### src/rtl/prefix_add_seq_pkg.sv
// Shared types and constants for the multi-precision add/subtract sequencer.
// The optional signed-overflow output is enabled by PREFIX_ADD_SEQ_OVF_EN.
package prefix_add_seq_pkg;

    localparam int DEF_LEN_W = 4;

    localparam logic OP_ADD = 1'b0;
    localparam logic OP_SUB = 1'b1;

    typedef enum logic {
        ST_IDLE = 1'b0,
        ST_RUN  = 1'b1
    } state_e;

endpackage

### src/rtl/prefix_add_seq_if.sv
// Command, operand and result channels of prefix_add_seq, plus a state debug tap.
// out_ovf exists only when PREFIX_ADD_SEQ_OVF_EN is defined.
interface prefix_add_seq_if
    import prefix_add_seq_pkg::*;
#(
    parameter int LEN_W = DEF_LEN_W
);

    // Each channel transfers on a rising clk edge where valid and ready are both 1.
    // The source holds its payload stable while valid=1 and ready=0; ready may
    // depend on the current state but never combinationally on the valid it gates.
    logic             cmd_valid;
    logic             cmd_ready;
    logic             cmd_op;
    logic [LEN_W-1:0] cmd_len;

    logic             in_valid;
    logic             in_ready;
    logic [7:0]       in_a;
    logic [7:0]       in_b;

    logic             out_valid;
    logic             out_ready;
    logic [7:0]       out_data;
    logic             out_last;
    logic             out_cout;
`ifdef PREFIX_ADD_SEQ_OVF_EN
    logic             out_ovf;
`endif

    state_e           dbg_state;

    modport slave (
        input  cmd_valid, cmd_op, cmd_len,
        input  in_valid, in_a, in_b,
        input  out_ready,
        output cmd_ready, in_ready,
        output out_valid, out_data, out_last, out_cout,
`ifdef PREFIX_ADD_SEQ_OVF_EN
        output out_ovf,
`endif
        output dbg_state
    );

    modport master (
        output cmd_valid, cmd_op, cmd_len,
        output in_valid, in_a, in_b,
        output out_ready,
        input  cmd_ready, in_ready,
        input  out_valid, out_data, out_last, out_cout,
`ifdef PREFIX_ADD_SEQ_OVF_EN
        input  out_ovf,
`endif
        input  dbg_state
    );

endinterface

### src/rtl/pfx_byte_alu.sv
// Byte add/subtract slice around prefixAdd: B inversion for SUB, derived carry-out
// and, with PREFIX_ADD_SEQ_OVF_EN, signed overflow of the byte.
module pfx_byte_alu
    import prefix_add_seq_pkg::*;
(
    input  logic [7:0] a,
    input  logic [7:0] b,
    input  logic       op,
    input  logic       cin,
    output logic [7:0] sum,
`ifdef PREFIX_ADD_SEQ_OVF_EN
    output logic       ovf,
`endif
    output logic       cout
);

    logic [7:0] b_eff;

    assign b_eff = b ^ {8{op == OP_SUB}};

    prefixAdd u_add (
        .a   (a),
        .b   (b_eff),
        .cin (cin),
        .sum (sum)
    );

    // With a7^b7 set, sum7 is the inverted carry into bit 7, which is then the carry out.
    assign cout = (a[7] & b_eff[7]) | ((a[7] ^ b_eff[7]) & ~sum[7]);

`ifdef PREFIX_ADD_SEQ_OVF_EN
    assign ovf = (a[7] == b_eff[7]) & (sum[7] != a[7]);
`endif

endmodule

### src/rtl/prefixAdd.sv
// 8-bit Kogge-Stone prefix adder with carry-in; it has no carry-out port.
// Only the group generates that feed sum bits are built.
module prefixAdd (
    input  logic [7:0] a,
    input  logic [7:0] b,
    input  logic       cin,
    output logic [7:0] sum
);

    logic [7:0] p;
    logic [6:0] g0;
    logic [6:0] g1;
    logic [6:2] p1;
    logic [6:0] g2;
    logic [6:4] p2;
    logic [6:0] g3;

    always_comb begin
        p  = a ^ b;
        g0 = a[6:0] & b[6:0];
        // Folding cin into bit 0 makes every g3[i] the carry into bit i+1.
        g0[0] = g0[0] | (p[0] & cin);

        g1 = g0;
        for (int i = 1; i < 7; i++) begin
            g1[i] = g0[i] | (p[i] & g0[i-1]);
        end
        for (int i = 2; i < 7; i++) begin
            p1[i] = p[i] & p[i-1];
        end

        g2 = g1;
        for (int i = 2; i < 7; i++) begin
            g2[i] = g1[i] | (p1[i] & g1[i-2]);
        end
        for (int i = 4; i < 7; i++) begin
            p2[i] = p1[i] & p1[i-2];
        end

        g3 = g2;
        for (int i = 4; i < 7; i++) begin
            g3[i] = g2[i] | (p2[i] & g2[i-4]);
        end

        sum = p ^ {g3, cin};
    end

endmodule

### src/rtl/prefix_add_seq.sv
// Multi-precision add/subtract sequencer: chains carry across LSB-first byte pairs.
// PREFIX_ADD_SEQ_OVF_EN adds a signed-overflow flag on the final result byte.
module prefix_add_seq
    import prefix_add_seq_pkg::*;
#(
    parameter int LEN_W = DEF_LEN_W
) (
    input  logic             clk,
    input  logic             rst,
    prefix_add_seq_if.slave  bus
);

    state_e           state_q, state_d;
    logic [LEN_W-1:0] cnt_q, cnt_d;
    logic             carry_q, carry_d;
    logic             op_q, op_d;
    logic             out_valid_q, out_valid_d;
    logic [7:0]       out_data_q, out_data_d;
    logic             out_last_q, out_last_d;
    logic             out_cout_q, out_cout_d;
`ifdef PREFIX_ADD_SEQ_OVF_EN
    logic             out_ovf_q, out_ovf_d;
    logic             alu_ovf;
`endif

    logic [7:0]       alu_sum;
    logic             alu_cout;
    logic             in_fire;
    logic             is_last;

    pfx_byte_alu u_alu (
        .a    (bus.in_a),
        .b    (bus.in_b),
        .op   (op_q),
        .cin  (carry_q),
        .sum  (alu_sum),
`ifdef PREFIX_ADD_SEQ_OVF_EN
        .ovf  (alu_ovf),
`endif
        .cout (alu_cout)
    );

    // Single output register without skid: a new byte enters only as the old one leaves.
    assign bus.cmd_ready = (state_q == ST_IDLE);
    assign bus.in_ready  = (state_q == ST_RUN) && (!out_valid_q || bus.out_ready);
    assign in_fire       = bus.in_valid && bus.in_ready;
    assign is_last       = (cnt_q == '0);

    always_comb begin
        state_d     = state_q;
        cnt_d       = cnt_q;
        carry_d     = carry_q;
        op_d        = op_q;
        out_valid_d = out_valid_q;
        out_data_d  = out_data_q;
        out_last_d  = out_last_q;
        out_cout_d  = out_cout_q;
`ifdef PREFIX_ADD_SEQ_OVF_EN
        out_ovf_d   = out_ovf_q;
`endif

        if (out_valid_q && bus.out_ready) begin
            out_valid_d = 1'b0;
        end

        case (state_q)
            ST_IDLE: begin
                if (bus.cmd_valid) begin
                    op_d    = bus.cmd_op;
                    cnt_d   = bus.cmd_len;
                    carry_d = (bus.cmd_op == OP_SUB);
                    state_d = ST_RUN;
                end
            end
            ST_RUN: begin
                if (in_fire) begin
                    out_valid_d = 1'b1;
                    out_data_d  = alu_sum;
                    out_last_d  = is_last;
                    out_cout_d  = is_last & alu_cout;
`ifdef PREFIX_ADD_SEQ_OVF_EN
                    out_ovf_d   = is_last & alu_ovf;
`endif
                    carry_d     = alu_cout;
                    cnt_d       = is_last ? '0 : cnt_q - LEN_W'(1);
                    if (is_last) begin
                        state_d = ST_IDLE;
                    end
                end
            end
        endcase
    end

    always_ff @(posedge clk) begin
        if (rst) begin
            state_q     <= ST_IDLE;
            cnt_q       <= '0;
            carry_q     <= 1'b0;
            op_q        <= OP_ADD;
            out_valid_q <= 1'b0;
            out_data_q  <= '0;
            out_last_q  <= 1'b0;
            out_cout_q  <= 1'b0;
`ifdef PREFIX_ADD_SEQ_OVF_EN
            out_ovf_q   <= 1'b0;
`endif
        end else begin
            state_q     <= state_d;
            cnt_q       <= cnt_d;
            carry_q     <= carry_d;
            op_q        <= op_d;
            out_valid_q <= out_valid_d;
            out_data_q  <= out_data_d;
            out_last_q  <= out_last_d;
            out_cout_q  <= out_cout_d;
`ifdef PREFIX_ADD_SEQ_OVF_EN
            out_ovf_q   <= out_ovf_d;
`endif
        end
    end

    assign bus.out_valid = out_valid_q;
    assign bus.out_data  = out_data_q;
    assign bus.out_last  = out_last_q;
    assign bus.out_cout  = out_cout_q;
`ifdef PREFIX_ADD_SEQ_OVF_EN
    assign bus.out_ovf   = out_ovf_q;
`endif
    assign bus.dbg_state = state_q;

endmodule

### src/flat_wrapper.sv
// flat-port wrapper written by rule: the top's interface ports become plain ports
module prefix_add_seq_flat import prefix_add_seq_pkg::*;
#(
    parameter int LEN_W = DEF_LEN_W
)
  (clk, rst, bus_cmd_valid, bus_cmd_op, bus_cmd_len, bus_in_valid, bus_in_a, bus_in_b, bus_out_ready, bus_cmd_ready, bus_in_ready, bus_out_valid, bus_out_data, bus_out_last, bus_out_cout, bus_dbg_state);
  prefix_add_seq_if #(.LEN_W(LEN_W)) bus_i ();
  input  logic clk;
  input  logic rst;
  input wire logic [$bits(bus_i.cmd_valid)-1:0] bus_cmd_valid;
  input wire logic [$bits(bus_i.cmd_op)-1:0] bus_cmd_op;
  input wire logic [$bits(bus_i.cmd_len)-1:0] bus_cmd_len;
  input wire logic [$bits(bus_i.in_valid)-1:0] bus_in_valid;
  input wire logic [$bits(bus_i.in_a)-1:0] bus_in_a;
  input wire logic [$bits(bus_i.in_b)-1:0] bus_in_b;
  input wire logic [$bits(bus_i.out_ready)-1:0] bus_out_ready;
  output wire logic [$bits(bus_i.cmd_ready)-1:0] bus_cmd_ready;
  output wire logic [$bits(bus_i.in_ready)-1:0] bus_in_ready;
  output wire logic [$bits(bus_i.out_valid)-1:0] bus_out_valid;
  output wire logic [$bits(bus_i.out_data)-1:0] bus_out_data;
  output wire logic [$bits(bus_i.out_last)-1:0] bus_out_last;
  output wire logic [$bits(bus_i.out_cout)-1:0] bus_out_cout;
  output wire logic [$bits(bus_i.dbg_state)-1:0] bus_dbg_state;
  assign bus_i.cmd_valid = bus_cmd_valid;
  assign bus_i.cmd_op = bus_cmd_op;
  assign bus_i.cmd_len = bus_cmd_len;
  assign bus_i.in_valid = bus_in_valid;
  assign bus_i.in_a = bus_in_a;
  assign bus_i.in_b = bus_in_b;
  assign bus_i.out_ready = bus_out_ready;
  assign bus_cmd_ready = bus_i.cmd_ready;
  assign bus_in_ready = bus_i.in_ready;
  assign bus_out_valid = bus_i.out_valid;
  assign bus_out_data = bus_i.out_data;
  assign bus_out_last = bus_i.out_last;
  assign bus_out_cout = bus_i.out_cout;
  assign bus_dbg_state = bus_i.dbg_state;
  prefix_add_seq #(.LEN_W(LEN_W)) u_core (.clk(clk), .rst(rst), .bus(bus_i));
endmodule
### config.mk
export PLATFORM = ihp-sg13g2
export DESIGN_NAME = prefix_add_seq_flat
export DESIGN_NICKNAME = d
export VERILOG_FILES = /design/src/rtl/prefix_add_seq_pkg.sv /design/src/rtl/prefix_add_seq_if.sv /design/src/rtl/pfx_byte_alu.sv /design/src/rtl/prefixAdd.sv /design/src/rtl/prefix_add_seq.sv /design/src/flat_wrapper.sv
export SDC_FILE = /design/constraint.sdc
export NUM_CORES = 1
export LEC_CHECK = 0
export ABC_AREA = 1
export BUFFER_PORTS_ARGS = -buffer_cell sg13g2_buf_2
export CORE_UTILIZATION = 42
export CTS_BUF_LIST = sg13g2_buf_8
export CTS_CLUSTER_SIZE = 8
export DETAILED_ROUTE_END_ITERATION = 10
export PLACE_DENSITY = 0.67
export SYNTH_ARGS = -nofsm -noshare
export SYNTH_HDL_FRONTEND = slang
export SYNTH_SLANG_ARGS = --single-unit
export TNS_END_PERCENT = 50
### constraint.sdc
create_clock -name clk -period 2.2 [get_ports clk]
set_clock_uncertainty 0.15 [all_clocks]
set_input_delay 0.33 -clock clk [delete_from_list [all_inputs] [get_ports clk]]
set_output_delay 0.33 -clock clk [all_outputs]
set_load 0.03 [all_outputs]
# Word-level counts from Yosys, hierarchy flattened
# Index checks and enable logic that the tools add are counted.
# word_totals
regBits	18
word_cells	83
out_inout_bits	14
inputBits	26
# classes
mux	14
reduce_logical	9
n_addsub	1
bitwise	49
eq_ne	2
# ops
operator	n
AND 1 bit	26
bitwise XOR 8 bit	3
bitwise OR 1 bit	16
two-way mux 4 bit	3
two-way mux 1 bit	8
one-hot mux 4 bit (2 select lines)	1
AND 7 bit	1
AND reduction 2 bit	3
logical NOT 4 bit	1
inequality test 2 bit, second input constant	2
one-hot mux 1 bit (2 select lines)	2
subtractor 4 x 1 -> 4 bit, second input constant	1
logical AND 1 bit	3
inverter 1 bit	2
logical NOT 1 bit	1
logical OR 1 bit	1
bitwise XOR 1 bit	1

# Longest topological paths before layout
# Gate-level depths: netlist (run 1).
# logic_depth
ltp_word	14
ltp_mapped	19
depth_no_buf	18

# Modules after synthesis
# From an unflattened synthesis (run 1), not the netlist that was laid out.
# hier_totals
cells_unflattened	165
area_unflattened_um2	2322.4
# by_module_without_submodules
module	seq_area_each_um2	instances	cells_per_inst	area_per_inst_um2
prefix_add_seq	881.8	1	106	1633.0
prefixAdd	0.0	1	41	457.2
pfx_byte_alu	0.0	1	18	232.2

# Worst setup path after synthesis (run 1)
# OpenSTA, ideal clock, no wires.
# synth_path
path_kind	flip-flop to flip-flop
startpoint	register u_core.state_q, in the netlist u_core.bus.dbg_state
endpoint	register u_core.cnt_q[3]
synth_period_minus_slack_ns	1.793
setup_slack_ns	0.407
stages_incl_launch_ff	9
setup_time_ns	0.124
path_buffers	0
t_required_ns	1.926
arrival_ns	1.519
path_cell_list	dfrbpq_1 > inv_1 > a21oi_1 > nand2_1 > inv_1 > nor2_1 > inv_1 > nand3_1 > a21oi_1
# synth_via
word_cells_on_any_way	7
cone_classes	eq/ne (2); mux (1); bitwise (1); reduce/logical (3)
# synth_lines
item	line_no	source
from (decl)	prefix_add_seq.sv:13	state_e state_q, state_d;
from (signal assigned)	prefix_add_seq.sv:108	state_q <= state_d;
inverter 1 bit (*)	--	
via bus_cmd_ready	flat_wrapper.sv:17	output wire logic [$bits(bus_i.cmd_ready)-1:0] bus_cmd_ready;
inequality test 2 bit (no source line)	--	
AND reduction 2 bit (no source line)	--	
to (signal assigned)	prefix_add_seq.sv:109	cnt_q <= cnt_d;
to (decl)	prefix_add_seq.sv:14	logic [LEN_W-1:0] cnt_q, cnt_d;
# The timed path passes the listed nets; every way through them passes the cells marked *.
# A chain may end at the register's enable or synchronous reset.

# Worst setup path in the final report (run 1)
# layout_path
startpoint	register u_core.op_q
endpoint	register u_core.carry_q
# layout_via
elab_chain_len	14
word_cells_on_any_way	29
cone_classes	mux (2); bitwise (27)
# layout_rtl
item	line_no	source
from (decl)	prefix_add_seq.sv:16	logic op_q, op_d;
from (signal assigned)	prefix_add_seq.sv:111	op_q <= op_d;
bitwise XOR 8 bit (*)	pfx_byte_alu.sv:19	assign b_eff = b ^ {8{op == OP_SUB}};
bitwise XOR 8 bit	prefixAdd.sv:19	p = a ^ b;
AND 1 bit	prefixAdd.sv:22	g0[0] = g0[0] | (p[0] & cin);
bitwise OR 1 bit	prefixAdd.sv:22	
AND 1 bit	prefixAdd.sv:34	g2[i] = g1[i] | (p1[i] & g1[i-2]);
bitwise OR 1 bit	prefixAdd.sv:34	
AND 1 bit	prefixAdd.sv:42	g3[i] = g2[i] | (p2[i] & g2[i-4]);
bitwise OR 1 bit	prefixAdd.sv:42	
bitwise XOR 8 bit	prefixAdd.sv:45	sum = p ^ {g3, cin};
inverter 1 bit	pfx_byte_alu.sv:29	assign cout = (a[7] & b_eff[7]) | ((a[7] ^ b_eff[7]) & ~sum[7]);
AND 1 bit	pfx_byte_alu.sv:29	
bitwise OR 1 bit (*)	pfx_byte_alu.sv:29	
two-way mux 1 bit (*)	prefix_add_seq.sv:76	if (in_fire) begin
one-hot mux 1 bit (2 select lines) (*)	prefix_add_seq.sv:66	case (state_q)
to (signal assigned)	prefix_add_seq.sv:110	carry_q <= carry_d;
to (decl)	prefix_add_seq.sv:15	logic carry_q, carry_d;
# Every way passes the cells marked *; elsewhere a longest branch is shown, timed or not. The select of a mux whose other input is x is not followed.

==> results of run 1 <==
## where the power goes
part / total, uW / switching [uW] / internal (uW)
clock network: 263 / 92.7 / 170
logic: 185 / 106 / 79.2
registers: 489 / 14.2 / 475
total: 937 / 213 / 724
## cell type report
class	instances	area [sq um]	area share (%)
repair buffers	44	390.1	14.59
tie cells	18	130.6	4.885
clock inverters	2	10.89	0.4071
multi-input cells	105	1089	40.71
inverters	10	54.43	2.035
clock buffers	5	117.9	4.410
flip-flops and latches	18	881.8	32.97
## critical path, delay by kind of cell (launching register included)
kind / cells / cell delay (ns)
AOI/OAI and AO/OA: 2 / 0.22
xor gates and xnor gates: 2 / 0.30
DFF: 1 / 0.28
and+or+nand+nor: 13 / 0.65
## worst paths after layout
path,endpoint,slack (ns),cells after the start
hold / removal,u_core.bus.out_last,0.15,2
setup / recovery,u_core.carry_q,0.48,17
hold reg to reg,u_core.bus.out_last,0.15,2
setup reg to reg,u_core.carry_q,0.48,17
## per-layer routing
metal,global-route usage [%],share of wire [%]
Metal3,7.748,39
Metal5,0,0
Metal2,14.30,60
Metal4,0,0.71
## metrics by stage
step	power, uW	setup slack [ns]	cell area [sq um]	utilization (%)
after global placement	674.2	0.4542	2546	53.39
final	937.3	0.4766	2674	56.09
after floorplan	631.5	0.4069	2215	-
after global routing	984.3	0.3198	2674	56.09
after detailed placement	678.8	0.3960	2546	53.39
after CTS	944.9	0.4644	2674	56.09
## registers in the layout (all words and copies together), names as in the netlist
register / flops
u_core.carry_q: 1
u_core.bus.out_cout: 1
u_core.bus.dbg_state: 1
u_core.bus.out_last: 1
u_core.bus.out_valid: 1
u_core.bus.out_data: 8
u_core.op_q: 1
u_core.cnt_q: 4
## Yosys cell counts, drive strengths merged
cell type | instances | area [sq um]
tiehi | 1 | 7.258
nand2 | 29 | 250.4
nor2 | 4 | 32.66
nand3 | 3 | 27.22
nor2b | 2 | 18.14
dfrbpq | 18 | 881.8
inv | 10 | 54.43
nor3 | 3 | 27.22
a21oi | 23 | 225.0
nand2b | 1 | 14.52
o21ai | 16 | 145.2
xor2 | 13 | 188.7
buf | 3 | 59.88
xnor2 | 11 | 159.7
## kinds of logic (layout without fill, tap and decap cells)
family | Yosys count | count (layout)
buffers and inverters | 13 | 61
XOR/XNOR | 24 | 24
flip-flops | 18 | 18
other | 1 | 18
AND/OR/NAND/NOR | 42 | 42
AO/OA/AOI/OAI | 39 | 39
==> flow_metrics.py, run 1 <==
metrics = {
    "flow_run": {
        "drv_cap": 0,
    },
    "yosys": {
        "synth.distinct_cells": 18,
        "netlist_instances": 137,
        "yosys.area_share.simple_pct": 17.69,
        "ys_ff_latch": 18,
        "synth_mux_area_share_pct": 0,
        "synth_compound_area_share_pct": 17.69,
        "netlist_area_sq_mm": 0.002092,
        "yosys.area_share.xor_xnor_pct": 16.65,
        "ys_seq_area_share_pct": 42.15,
        "syn_area_per_cell_sq_um": 15.27,
        "synth_comb_area_leader": "compound AO/OA/AOI/OAI gates",
        "ys_warn_count": 1,
    },
    "worst_setup_path": {
        "cpMostUsedCell": "nand2_2",
        "cp.required_ns": 2.07,
        "cp.arrival_ns": 1.59,
        "r2r-start": "u_core.op_q",
        "startpoint_type": "flip-flop",
        "critical_path.max_stage_delay_ns": 0.28,
        "path_class": "reg -> reg",
        "critical_path.slowest_cell": "dfrbpq_1",
        "endpoint_kind": "flip-flop",
        "crit_chain": "xnor2_1 > xnor2_1 > o21ai_1 > nand2_1 > nand2_2 > nand2_2 > nand2_2 > nand2_2 > nand2_2 > nand2_2 > nand2_2 > nand2_2 > nand2_2 > nand2_2 > nand3_1 > nand2_1 > a21oi_2",
        "path_max_fanout": 6,
        "worst_setup_path_startpoint": "u_core.op_q",
    },
    "sta": {
        "timing.final.crit_share_pct": 78.34,
        "rsz0062_at_grt": "false",
        "min_period_ns": 1.723,
        "max_slew_margin_pct": 92.35,
        "worstMarginPinSlew_ns": 0.1919,
        "setup_viol": 0,
        "setup_tns_ns": 0,
        "final-hold-violation-count": 0,
        "finalMaxSlewViolations": 0,
        "maxClockFrequency_ghz": 0.5802,
        "fin_hold_ws_ns": 0.1529,
        "drv_fanout": 0,
    },
    "route": {
        "wl_metal2_um": 2367,
        "routed-via-count": 1015,
        "metal4_wirelength_um": 28,
        "routed_wl_um": 3917,
        "drc": 0,
        "ant_nets": 0,
        "via_per_inst": 5.025,
        "drt_iter0_drc": 26,
        "wl_per_cell_um": 19.39,
        "first_pass_iters": 4,
        "dr_wl_metal3_um": 1521,
    },
    "power": {
        "power.density_mw_per_mm2": 350.5,
        "p_leak_uw": 0.1439,
        "peakVddDrop_uv": 2552,
    },
    "die": {
        "die-area_sq_mm": 0.01115,
        "core_sq_mm": 0.004768,
        "start_util_pct": 43.87,
        "die_h_um": 105.6,
        "core.rowCount": 18,
        "io_pins": 40,
        "die_w_um": 105.6,
        "taps": 0,
    },
    "cts": {
        "clock_latency_ns": 0.14,
        "cts_resized": 0,
        "cts_tree": "built",
        "clk_pin_slew_ns": 0.03,
        "h-tree-depth": 2,
        "clock_path_buffers": 2,
        "cts_setup_buffers": 0,
        "clock_sinks": 18,
        "ctsHoldBuffers": 0,
        "cts_made_buffers": 5,
        "clockRootBuffer": "buf_8",
    },
    "placed_design": {
        "hpwl_um": 3218,
        "gp_congestion": 0.4823,
        "port-buffer-count": 39,
        "dp_cells": 195,
    },
    "cells_and_area": {
        "stdcell_count": 202,
        "fillers": 283,
        "finalNetCount": 228,
        "drive_above_1_share_pct": 29.70,
        "final_common_cell": "buf_2",
        "areaGrowthSynthToFinish_pct": 27.84,
        "antenna_cells": 0,
        "mostFrequentLayoutCells": "buf_2, a21oi_1, nand2_1, dfrbpq_1, tiehi",
    },
    "global_route": {
        "grt_pass1_vias": 1059,
        "overflow": 0,
        "antenna_found_initial": 0,
        "grt_pass1_wl_um": 6400,
        "grt_usage_pct": 5.301,
        "grt_max_degree": 9,
    },
    "min_path": {
        "min-delay-start": "u_core.bus.out_last",
        "hold_class": "reg -> reg",
    },
    "run_status": {
        "status": "finished clean",
    },
}
No activity file was read; power rests on OpenSTA's default activity.
==> run 2: changes to the inputs <==
--- a/config.mk
+++ b/config.mk
@@ -11,7 +11,7 @@
 export CTS_BUF_LIST = sg13g2_buf_8
 export CTS_CLUSTER_SIZE = 8
 export DETAILED_ROUTE_END_ITERATION = 10
-export PLACE_DENSITY = 0.67
+export PLACE_DENSITY = 0.7
 export SYNTH_ARGS = -nofsm -noshare
 export SYNTH_HDL_FRONTEND = slang
 export SYNTH_SLANG_ARGS = --single-unit
==> constraint.sdc (replaced) <==
create_clock -name clk -period 1.54 [get_ports clk]
set_clock_uncertainty 0.15 [all_clocks]
set_input_delay 0.231 -clock clk [delete_from_list [all_inputs] [get_ports clk]]
set_output_delay 0.231 -clock clk [all_outputs]
set_load 0.03 [all_outputs]
==> run 2 against run 1 <==
Against the previous run: the flow now finishes with violations (negative setup slack); global-route usage decreased by 0.13 points; combinational power is 59% higher; hold slack got worse by 0.035 ns.
==> flow_metrics.py, run 2 (synthesis gave the netlist of run 1 again) <==
metrics = {
    "run_status": {
        "status": "finished with violations",
        "violations": "negative setup slack",
    },
    "sta": {
        "timing.final.crit_share_pct": 102.5,
        "fin_hold_ws_ns": 0.1180,
        "setup_viol": 2,
        "min_period_ns": 1.578,
        "rsz0062_at_grt": "true",
        "final-hold-violation-count": 0,
        "max_slew_margin_pct": 92.47,
        "drv_fanout": 0,
        "finalMaxSlewViolations": 0,
        "maxClockFrequency_ghz": 0.6337,
        "worstMarginPinSlew_ns": 0.1889,
        "layout_setup_ws_ns": -0.03795,
    },
    "cells_and_area": {
        "mostFrequentLayoutCells": "buf_2, a21oi_1, buf_1, tiehi",
        "stdcell_area_sq_mm": 0.002791,
        "stdcell_count": 216,
        "final_common_cell": "buf_2",
        "largest_register_ffs": 8,
        "areaGrowthSynthToFinish_pct": 33.39,
        "drive_above_1_share_pct": 30.09,
        "finalNetCount": 242,
        "antenna_cells": 0,
    },
    "worst_setup_path": {
        "critPathBufInv": 1,
        "startpoint_type": "flip-flop",
        "cp.arrival_ns": 1.44,
        "path_max_fanout": 4,
        "crit_chain": "buf_2 > xor2_1 > xor2_1 > nand2_1 > nand2_2 > nand2_2 > nand2_2 > nand2_2 > nand2_2 > nand2_2 > nand2_2 > nand2_2 > nand2_2 > nand2_2 > nand3_1 > nand2_1 > a21oi_2",
        "critical_path.slowest_cell": "dfrbpq_2",
        "endpoint_kind": "flip-flop",
        "path_class": "reg -> reg",
        "path_delay_family": "simple AND/OR/NAND/NOR gates",
        "critical_path.max_stage_delay_ns": 0.20,
        "cpMostUsedCell": "nand2_2",
        "cp.required_ns": 1.41,
    },
    "cts": {
        "h-tree-depth": 2,
        "clockRootBuffer": "buf_8",
        "cts_made_buffers": 5,
        "ctsHoldBuffers": 0,
        "clock_path_buffers": 2,
        "clock_latency_ns": 0.14,
        "clock_sinks": 18,
        "cts_tree": "built",
        "clk_pin_slew_ns": 0.03,
    },
    "die": {
        "start_util_pct": 43.87,
        "die_h_um": 105.6,
        "core.rowCount": 18,
        "die_w_um": 105.6,
        "io_pins": 40,
        "core_sq_mm": 0.004768,
        "taps": 0,
        "die-area_sq_mm": 0.01115,
    },
    "route": {
        "drc": 0,
        "routed-via-count": 1063,
        "first_pass_iters": 4,
        "wl_per_cell_um": 18.69,
        "ant_nets": 0,
        "drt_iter0_drc": 82,
        "routed_wl_um": 4038,
        "via_per_inst": 4.921,
    },
    "placed_design": {
        "port-buffer-count": 39,
        "gp_congestion": 0.4843,
        "hpwl_um": 3306,
        "place_area_sq_mm": 0.002622,
        "dp_cells": 204,
    },
    "power": {
        "clockPowerShare_pct": 27.2,
        "intPower_uw": 1052,
        "netSwitchingFraction_pct": 22.83,
        "p_sw_uw": 311.4,
        "peakVddDrop_uv": 3518,
        "p_comb_share_pct": 21.6,
        "p_leak_uw": 0.1379,
        "power_uw": 1364,
        "power.density_mw_per_mm2": 488.8,
        "pwr-share-seq_pct": 51.2,
    },
    "flow_run": {
        "drv_cap": 0,
    },
    "global_route": {
        "overflow": 0,
        "busiest_layer": "Metal2",
        "grt_max_degree": 9,
        "grt_pass1_wl_um": 6357,
        "grt_usage_pct": 5.168,
        "antenna_found_initial": 0,
        "grtUsagemetal2_pct": 13.81,
        "metal4_usage_pct": 0,
        "grt_pass1_vias": 1099,
        "gr-usage-metal3_pct": 7.649,
    },
    "min_path": {
        "hold_class": "in -> reg",
    },
}
==> run 2: layout make-up <==
cell class	instances	area (sq um)
fill	273	1978
tie	18	130.6
inverter	10	56.25
clock buffer	5	117.9
sequential	18	883.6
clock inverter	2	10.89
multi-input combinational	105	1098
timing repair buffer	58	493.5
==> run 2: final timing paths <==
| check | start | endpoint | slack (ns) | cells after the start |
|---|---|---|---|---|
| setup reg to reg | u_core.op_q | u_core.carry_q | -0.04 | 17 |
| setup / recovery | u_core.op_q | u_core.carry_q | -0.04 | 17 |
| hold reg to reg | u_core.bus.out_last | u_core.bus.out_last | 0.16 | 2 |
| hold / removal | rst | u_core.carry_q | 0.12 | 2 |
==> run 2: routing by layer <==
layer   up-vias  wire [um]
Metal1      602          -
Metal2      444       2458
Metal3       17       1503
Metal4        0         77
Metal5        -          0
==> run 2: power groups by stage <==
stage                     clock network [uW]  registers (uW)  logic (uW)
after floorplan                            0             717         186
after global placement                     0             703         277
after detailed placement                   0             704         284
after CTS                                379             699         289
after global routing                     399             702         325
final                                    371             698         294
==> run 2: through the flow <==
stage / setup TNS [ns] / utilization (%) / setup WS [ns]
floorplan: -0.04559 / - / -0.02900
global placement: -0.2056 / 54.98 / -0.1046
detailed placement: -0.4779 / 54.98 / -0.1583
CTS: -0.06511 / 58.14 / -0.04140
global route: -0.6011 / 58.52 / -0.2024
finish: -0.04233 / 58.52 / -0.03795
==> run 2: repair_timing <==
action                                  in CTS  in global routing
pin swaps                                    4                  2
setup buffers                                3                  2
gates cloned                                 0                  0
gates resized for setup                      0                  1
endpoints found under the setup margin       3                  5
==> run 2: worst register-to-register path: cells and delay by family (launching register included) <==
family / cells / stage delay [ns]
DFF: 1 / 0.20
AOI/OAI and AO/OA: 1 / 0.06
buffers and inverters: 1 / 0.10
and+or+nand+nor: 13 / 0.67
xor gates and xnor gates: 2 / 0.29
==> run 3: changes to the inputs <==
--- a/config.mk
+++ b/config.mk
@@ -11,8 +11,9 @@
 export CTS_BUF_LIST = sg13g2_buf_8
 export CTS_CLUSTER_SIZE = 8
 export DETAILED_ROUTE_END_ITERATION = 10
-export PLACE_DENSITY = 0.7
+export PLACE_DENSITY = 0.69
 export SYNTH_ARGS = -nofsm -noshare
 export SYNTH_HDL_FRONTEND = slang
+export SYNTH_HIERARCHICAL = 1
 export SYNTH_SLANG_ARGS = --single-unit
 export TNS_END_PERCENT = 50
==> run 3 against run 2 <==
Against the previous run: the run still ends with negative setup slack unresolved; wire length up 22%; sequential power is essentially flat; register-to-register slack got worse by 0.35 ns; final cell count rose by 34%; sequential share of layout area fell by 5.6 points; critical endpoint is now u_core/carry_q.
==> flow_metrics.py, run 3 <==
metrics = {
    "run_status": {
        "status": "finished with violations",
        "violations": "negative setup slack",
    },
    "sta": {
        "worstMarginPinSlew_ns": 0.1847,
        "max_slew_margin_pct": 92.63,
        "layout_setup_ws_ns": -0.3871,
        "maxClockFrequency_ghz": 0.5189,
        "final-hold-violation-count": 0,
        "rsz0062_at_grt": "true",
        "finalMaxSlewViolations": 0,
        "setup_tns_ns": -1.893,
        "min_period_ns": 1.927,
        "timing.final.crit_share_pct": 125.1,
        "setup_viol": 7,
        "drv_fanout": 0,
    },
    "cells_and_area": {
        "final_common_cell": "buf_1",
        "areaGrowthSynthToFinish_pct": 46.25,
        "largest_register_ffs": 8,
        "stdcell_area_sq_mm": 0.003397,
        "multi_input_area_sq_mm": 0.001208,
        "fillers": 293,
        "regArea_sq_um": 883.6,
        "mostFrequentLayoutCells": "buf_1, buf_2, inv_1",
        "drive_above_1_share_pct": 31.03,
        "antenna_cells": 0,
        "finalNetCount": 315,
    },
    "power": {
        "p_comb_share_pct": 28.3,
        "peakVddDrop_uv": 3438,
        "power.density_mw_per_mm2": 441.5,
        "pwr-share-seq_pct": 46.5,
        "p_sw_uw": 365.6,
        "intPower_uw": 1134,
        "clockPowerShare_pct": 25.1,
        "netSwitchingFraction_pct": 24.38,
        "p_leak_uw": 0.1410,
    },
    "placed_design": {
        "hpwl_um": 3513,
        "port-buffer-count": 39,
        "place_area_sq_mm": 0.002952,
        "gp_congestion": 0.4746,
    },
    "global_route": {
        "grtUsagemetal2_pct": 17.59,
        "busiest_layer": "Metal2",
        "grt_usage_pct": 6.205,
        "metal4_usage_pct": 0.8475,
        "overflow": 0,
        "grt_pass1_vias": 1405,
        "grt_pass1_wl_um": 8323,
        "gr-usage-metal3_pct": 7.873,
        "grt_max_degree": 9,
        "antenna_found_initial": 0,
    },
    "worst_setup_path": {
        "rr_worst_depth": 22,
        "path_class": "reg -> reg",
        "r2r-start": "u_core/op_q",
        "crit_chain": "xor2_1 > nor2_2 > o21ai_1 > nand2_1 > nand2_2 > nand2_2 > nand2_2 > nand2_2 > nand2_2 > nand2_2 > nand2_2 > nand2_2 > nand2_2 > nand2_2 > nand3_1 > nand2_2 > nand2_2 > nand3_1 > nand2_2 > a21oi_2 > nor2b_2 > nor3_2",
        "critical_path.max_stage_delay_ns": 0.20,
        "reg2reg_slack_ns": -0.39,
        "path_delay_family": "simple AND/OR/NAND/NOR gates",
        "startpoint_type": "flip-flop",
        "cpMostUsedCell": "nand2_2",
        "cp.required_ns": 1.41,
        "cp.arrival_ns": 1.79,
        "regToRegEndpoint": "u_core/carry_q",
        "endpoint_kind": "flip-flop",
        "critical_path.slowest_cell": "dfrbpq_2",
        "critPathBufInv": 0,
        "path_max_fanout": 4,
    },
    "yosys": {
        "yosysTopAreaCell": "dfrbpq_1",
        "synthTopCellsByArea": "dfrbpq_1, xor2_1, nand2_2",
        "synth_top_area_share_pct": 37.97,
        "ys_ff_latch": 18,
        "netlist_instances": 165,
        "ys_warn_count": 6,
        "synth.distinct_cells": 23,
        "syn_area_per_cell_sq_um": 14.08,
        "ys_seq_area_share_pct": 37.97,
        "netlist_area_sq_mm": 0.002322,
        "synth_flop_cell": "dfrbpq_1",
        "yosys-top-cells-count": "inv_1, nand2_1, xor2_1",
    },
    "cts": {
        "clock_path_buffers": 2,
        "clockRootBuffer": "buf_8",
        "clock_sinks": 18,
        "ctsHoldBuffers": 0,
        "cts_tree": "built",
        "cts_made_buffers": 5,
        "clk_pin_slew_ns": 0.03,
        "clock_latency_ns": 0.14,
        "h-tree-depth": 2,
    },
    "min_path": {
        "min_to": "u_core/bus.out_last",
        "hold_class": "in -> reg",
        "hold_path_depth": 2,
        "min-delay-start": "rst",
    },
    "die": {
        "core.rowCount": 19,
        "core_sq_mm": 0.005309,
        "start_util_pct": 43.75,
        "die_h_um": 109.4,
        "die_w_um": 109.4,
        "taps": 0,
        "die-area_sq_mm": 0.01196,
        "io_pins": 40,
    },
    "route": {
        "routed-via-count": 1351,
        "first_pass_iters": 4,
        "routed_wl_um": 4922,
        "via_per_inst": 4.659,
        "drc": 0,
        "wl_per_cell_um": 16.97,
        "ant_nets": 0,
        "drt_iter0_drc": 65,
    },
    "flow_run": {
        "drv_cap": 0,
    },
}
run 3: changes by cell type in the layout (fill, tap and decap cells not counted), sizes merged, moves of 3 or more:
cell   before  now
a21oi      23   17
buf        63  110
inv        12   26
nand2      29   39
nand3       3    6
nor2        4   11
xnor2      11    2
xor2       13   20
run 3: layer usage:
| metal | wire length (um) | share of wire [%] |
|---|---|---|
| Metal2 | 2857 | 58 |
| Metal4 | 233 | 4.7 |
| Metal3 | 1831 | 37 |
| Metal5 | 0 | 0 |
run 3: logic make-up after synthesis:
logic type	count (synthesis)	synth area share [%]
AND/OR/NAND/NOR	63	23.98
AO/OA/AOI/OAI	33	13.13
buffers and inverters	28	10.86
XOR/XNOR	22	13.75
flip-flops	18	37.97
other	1	0.3125
run 3: repair_timing:
item / in CTS / in global routing
hold endpoints to repair: 0 / 0
pin swaps: 9 / 14
setup buffers: 40 / 7
gates resized for setup: 1 / 19
cloned: 0 / 0
endpoints found under the setup margin: 4 / 10
run 3: area by class of cell:
cell class	instances	area share, %
tie	18	3.846
multi-input combinational	118	35.58
timing repair buffer	105	26.55
clock buffer	5	3.472
clock inverter	3	0.4808
inverter	23	4.060
sequential	18	26.01
run 3: how the worst max path moves through the flow:
stage / start / to / slack [ns] / depth (start not counted)
final: u_core/op_q / u_core/carry_q / -0.39 / 22
after global routing: u_core/op_q / u_core/bus.out_cout / -0.57 / 22
after CTS: u_core/op_q / u_core/bus.out_cout / -0.26 / 22
after detailed placement: bus_in_b[0] / u_core/carry_q / -0.37 / 24
after global placement: bus_in_b[0] / u_core/bus.out_cout / -0.30 / 23
after floorplan: u_core/op_q / u_core/carry_q / -0.28 / 24
run 3: stage by stage:
stage	setup WS [ns]	instances	power [uW]	hold WS (ns)	util, %
global placement	-0.3011	250	1037	0.1253	55.60
global route	-0.5700	290	1572	0.1257	63.98
CTS	-0.2561	298	1478	0.1152	63.67
finish	-0.3871	290	1499	0.1257	63.98
detailed placement	-0.3661	250	1043	0.1285	55.60
floorplan	-0.2813	182	935.6	0.1309	-
run 3: worst reg2reg max path: cells and delay by family, from the launching register on:
kind	cells	stage delay, ns
simple gates	19	1.09
compound gates	2	0.22
flops	1	0.20
xor+xnor	1	0.14
run 3: power groups by stage:
stage	Sequential, uW	Clock [uW]	Combinational [uW]
after floorplan	718	0	218
after global placement	703	0	334
after detailed placement	704	0	339
after CTS	699	383	396
after global routing	702	401	468
final	698	377	425
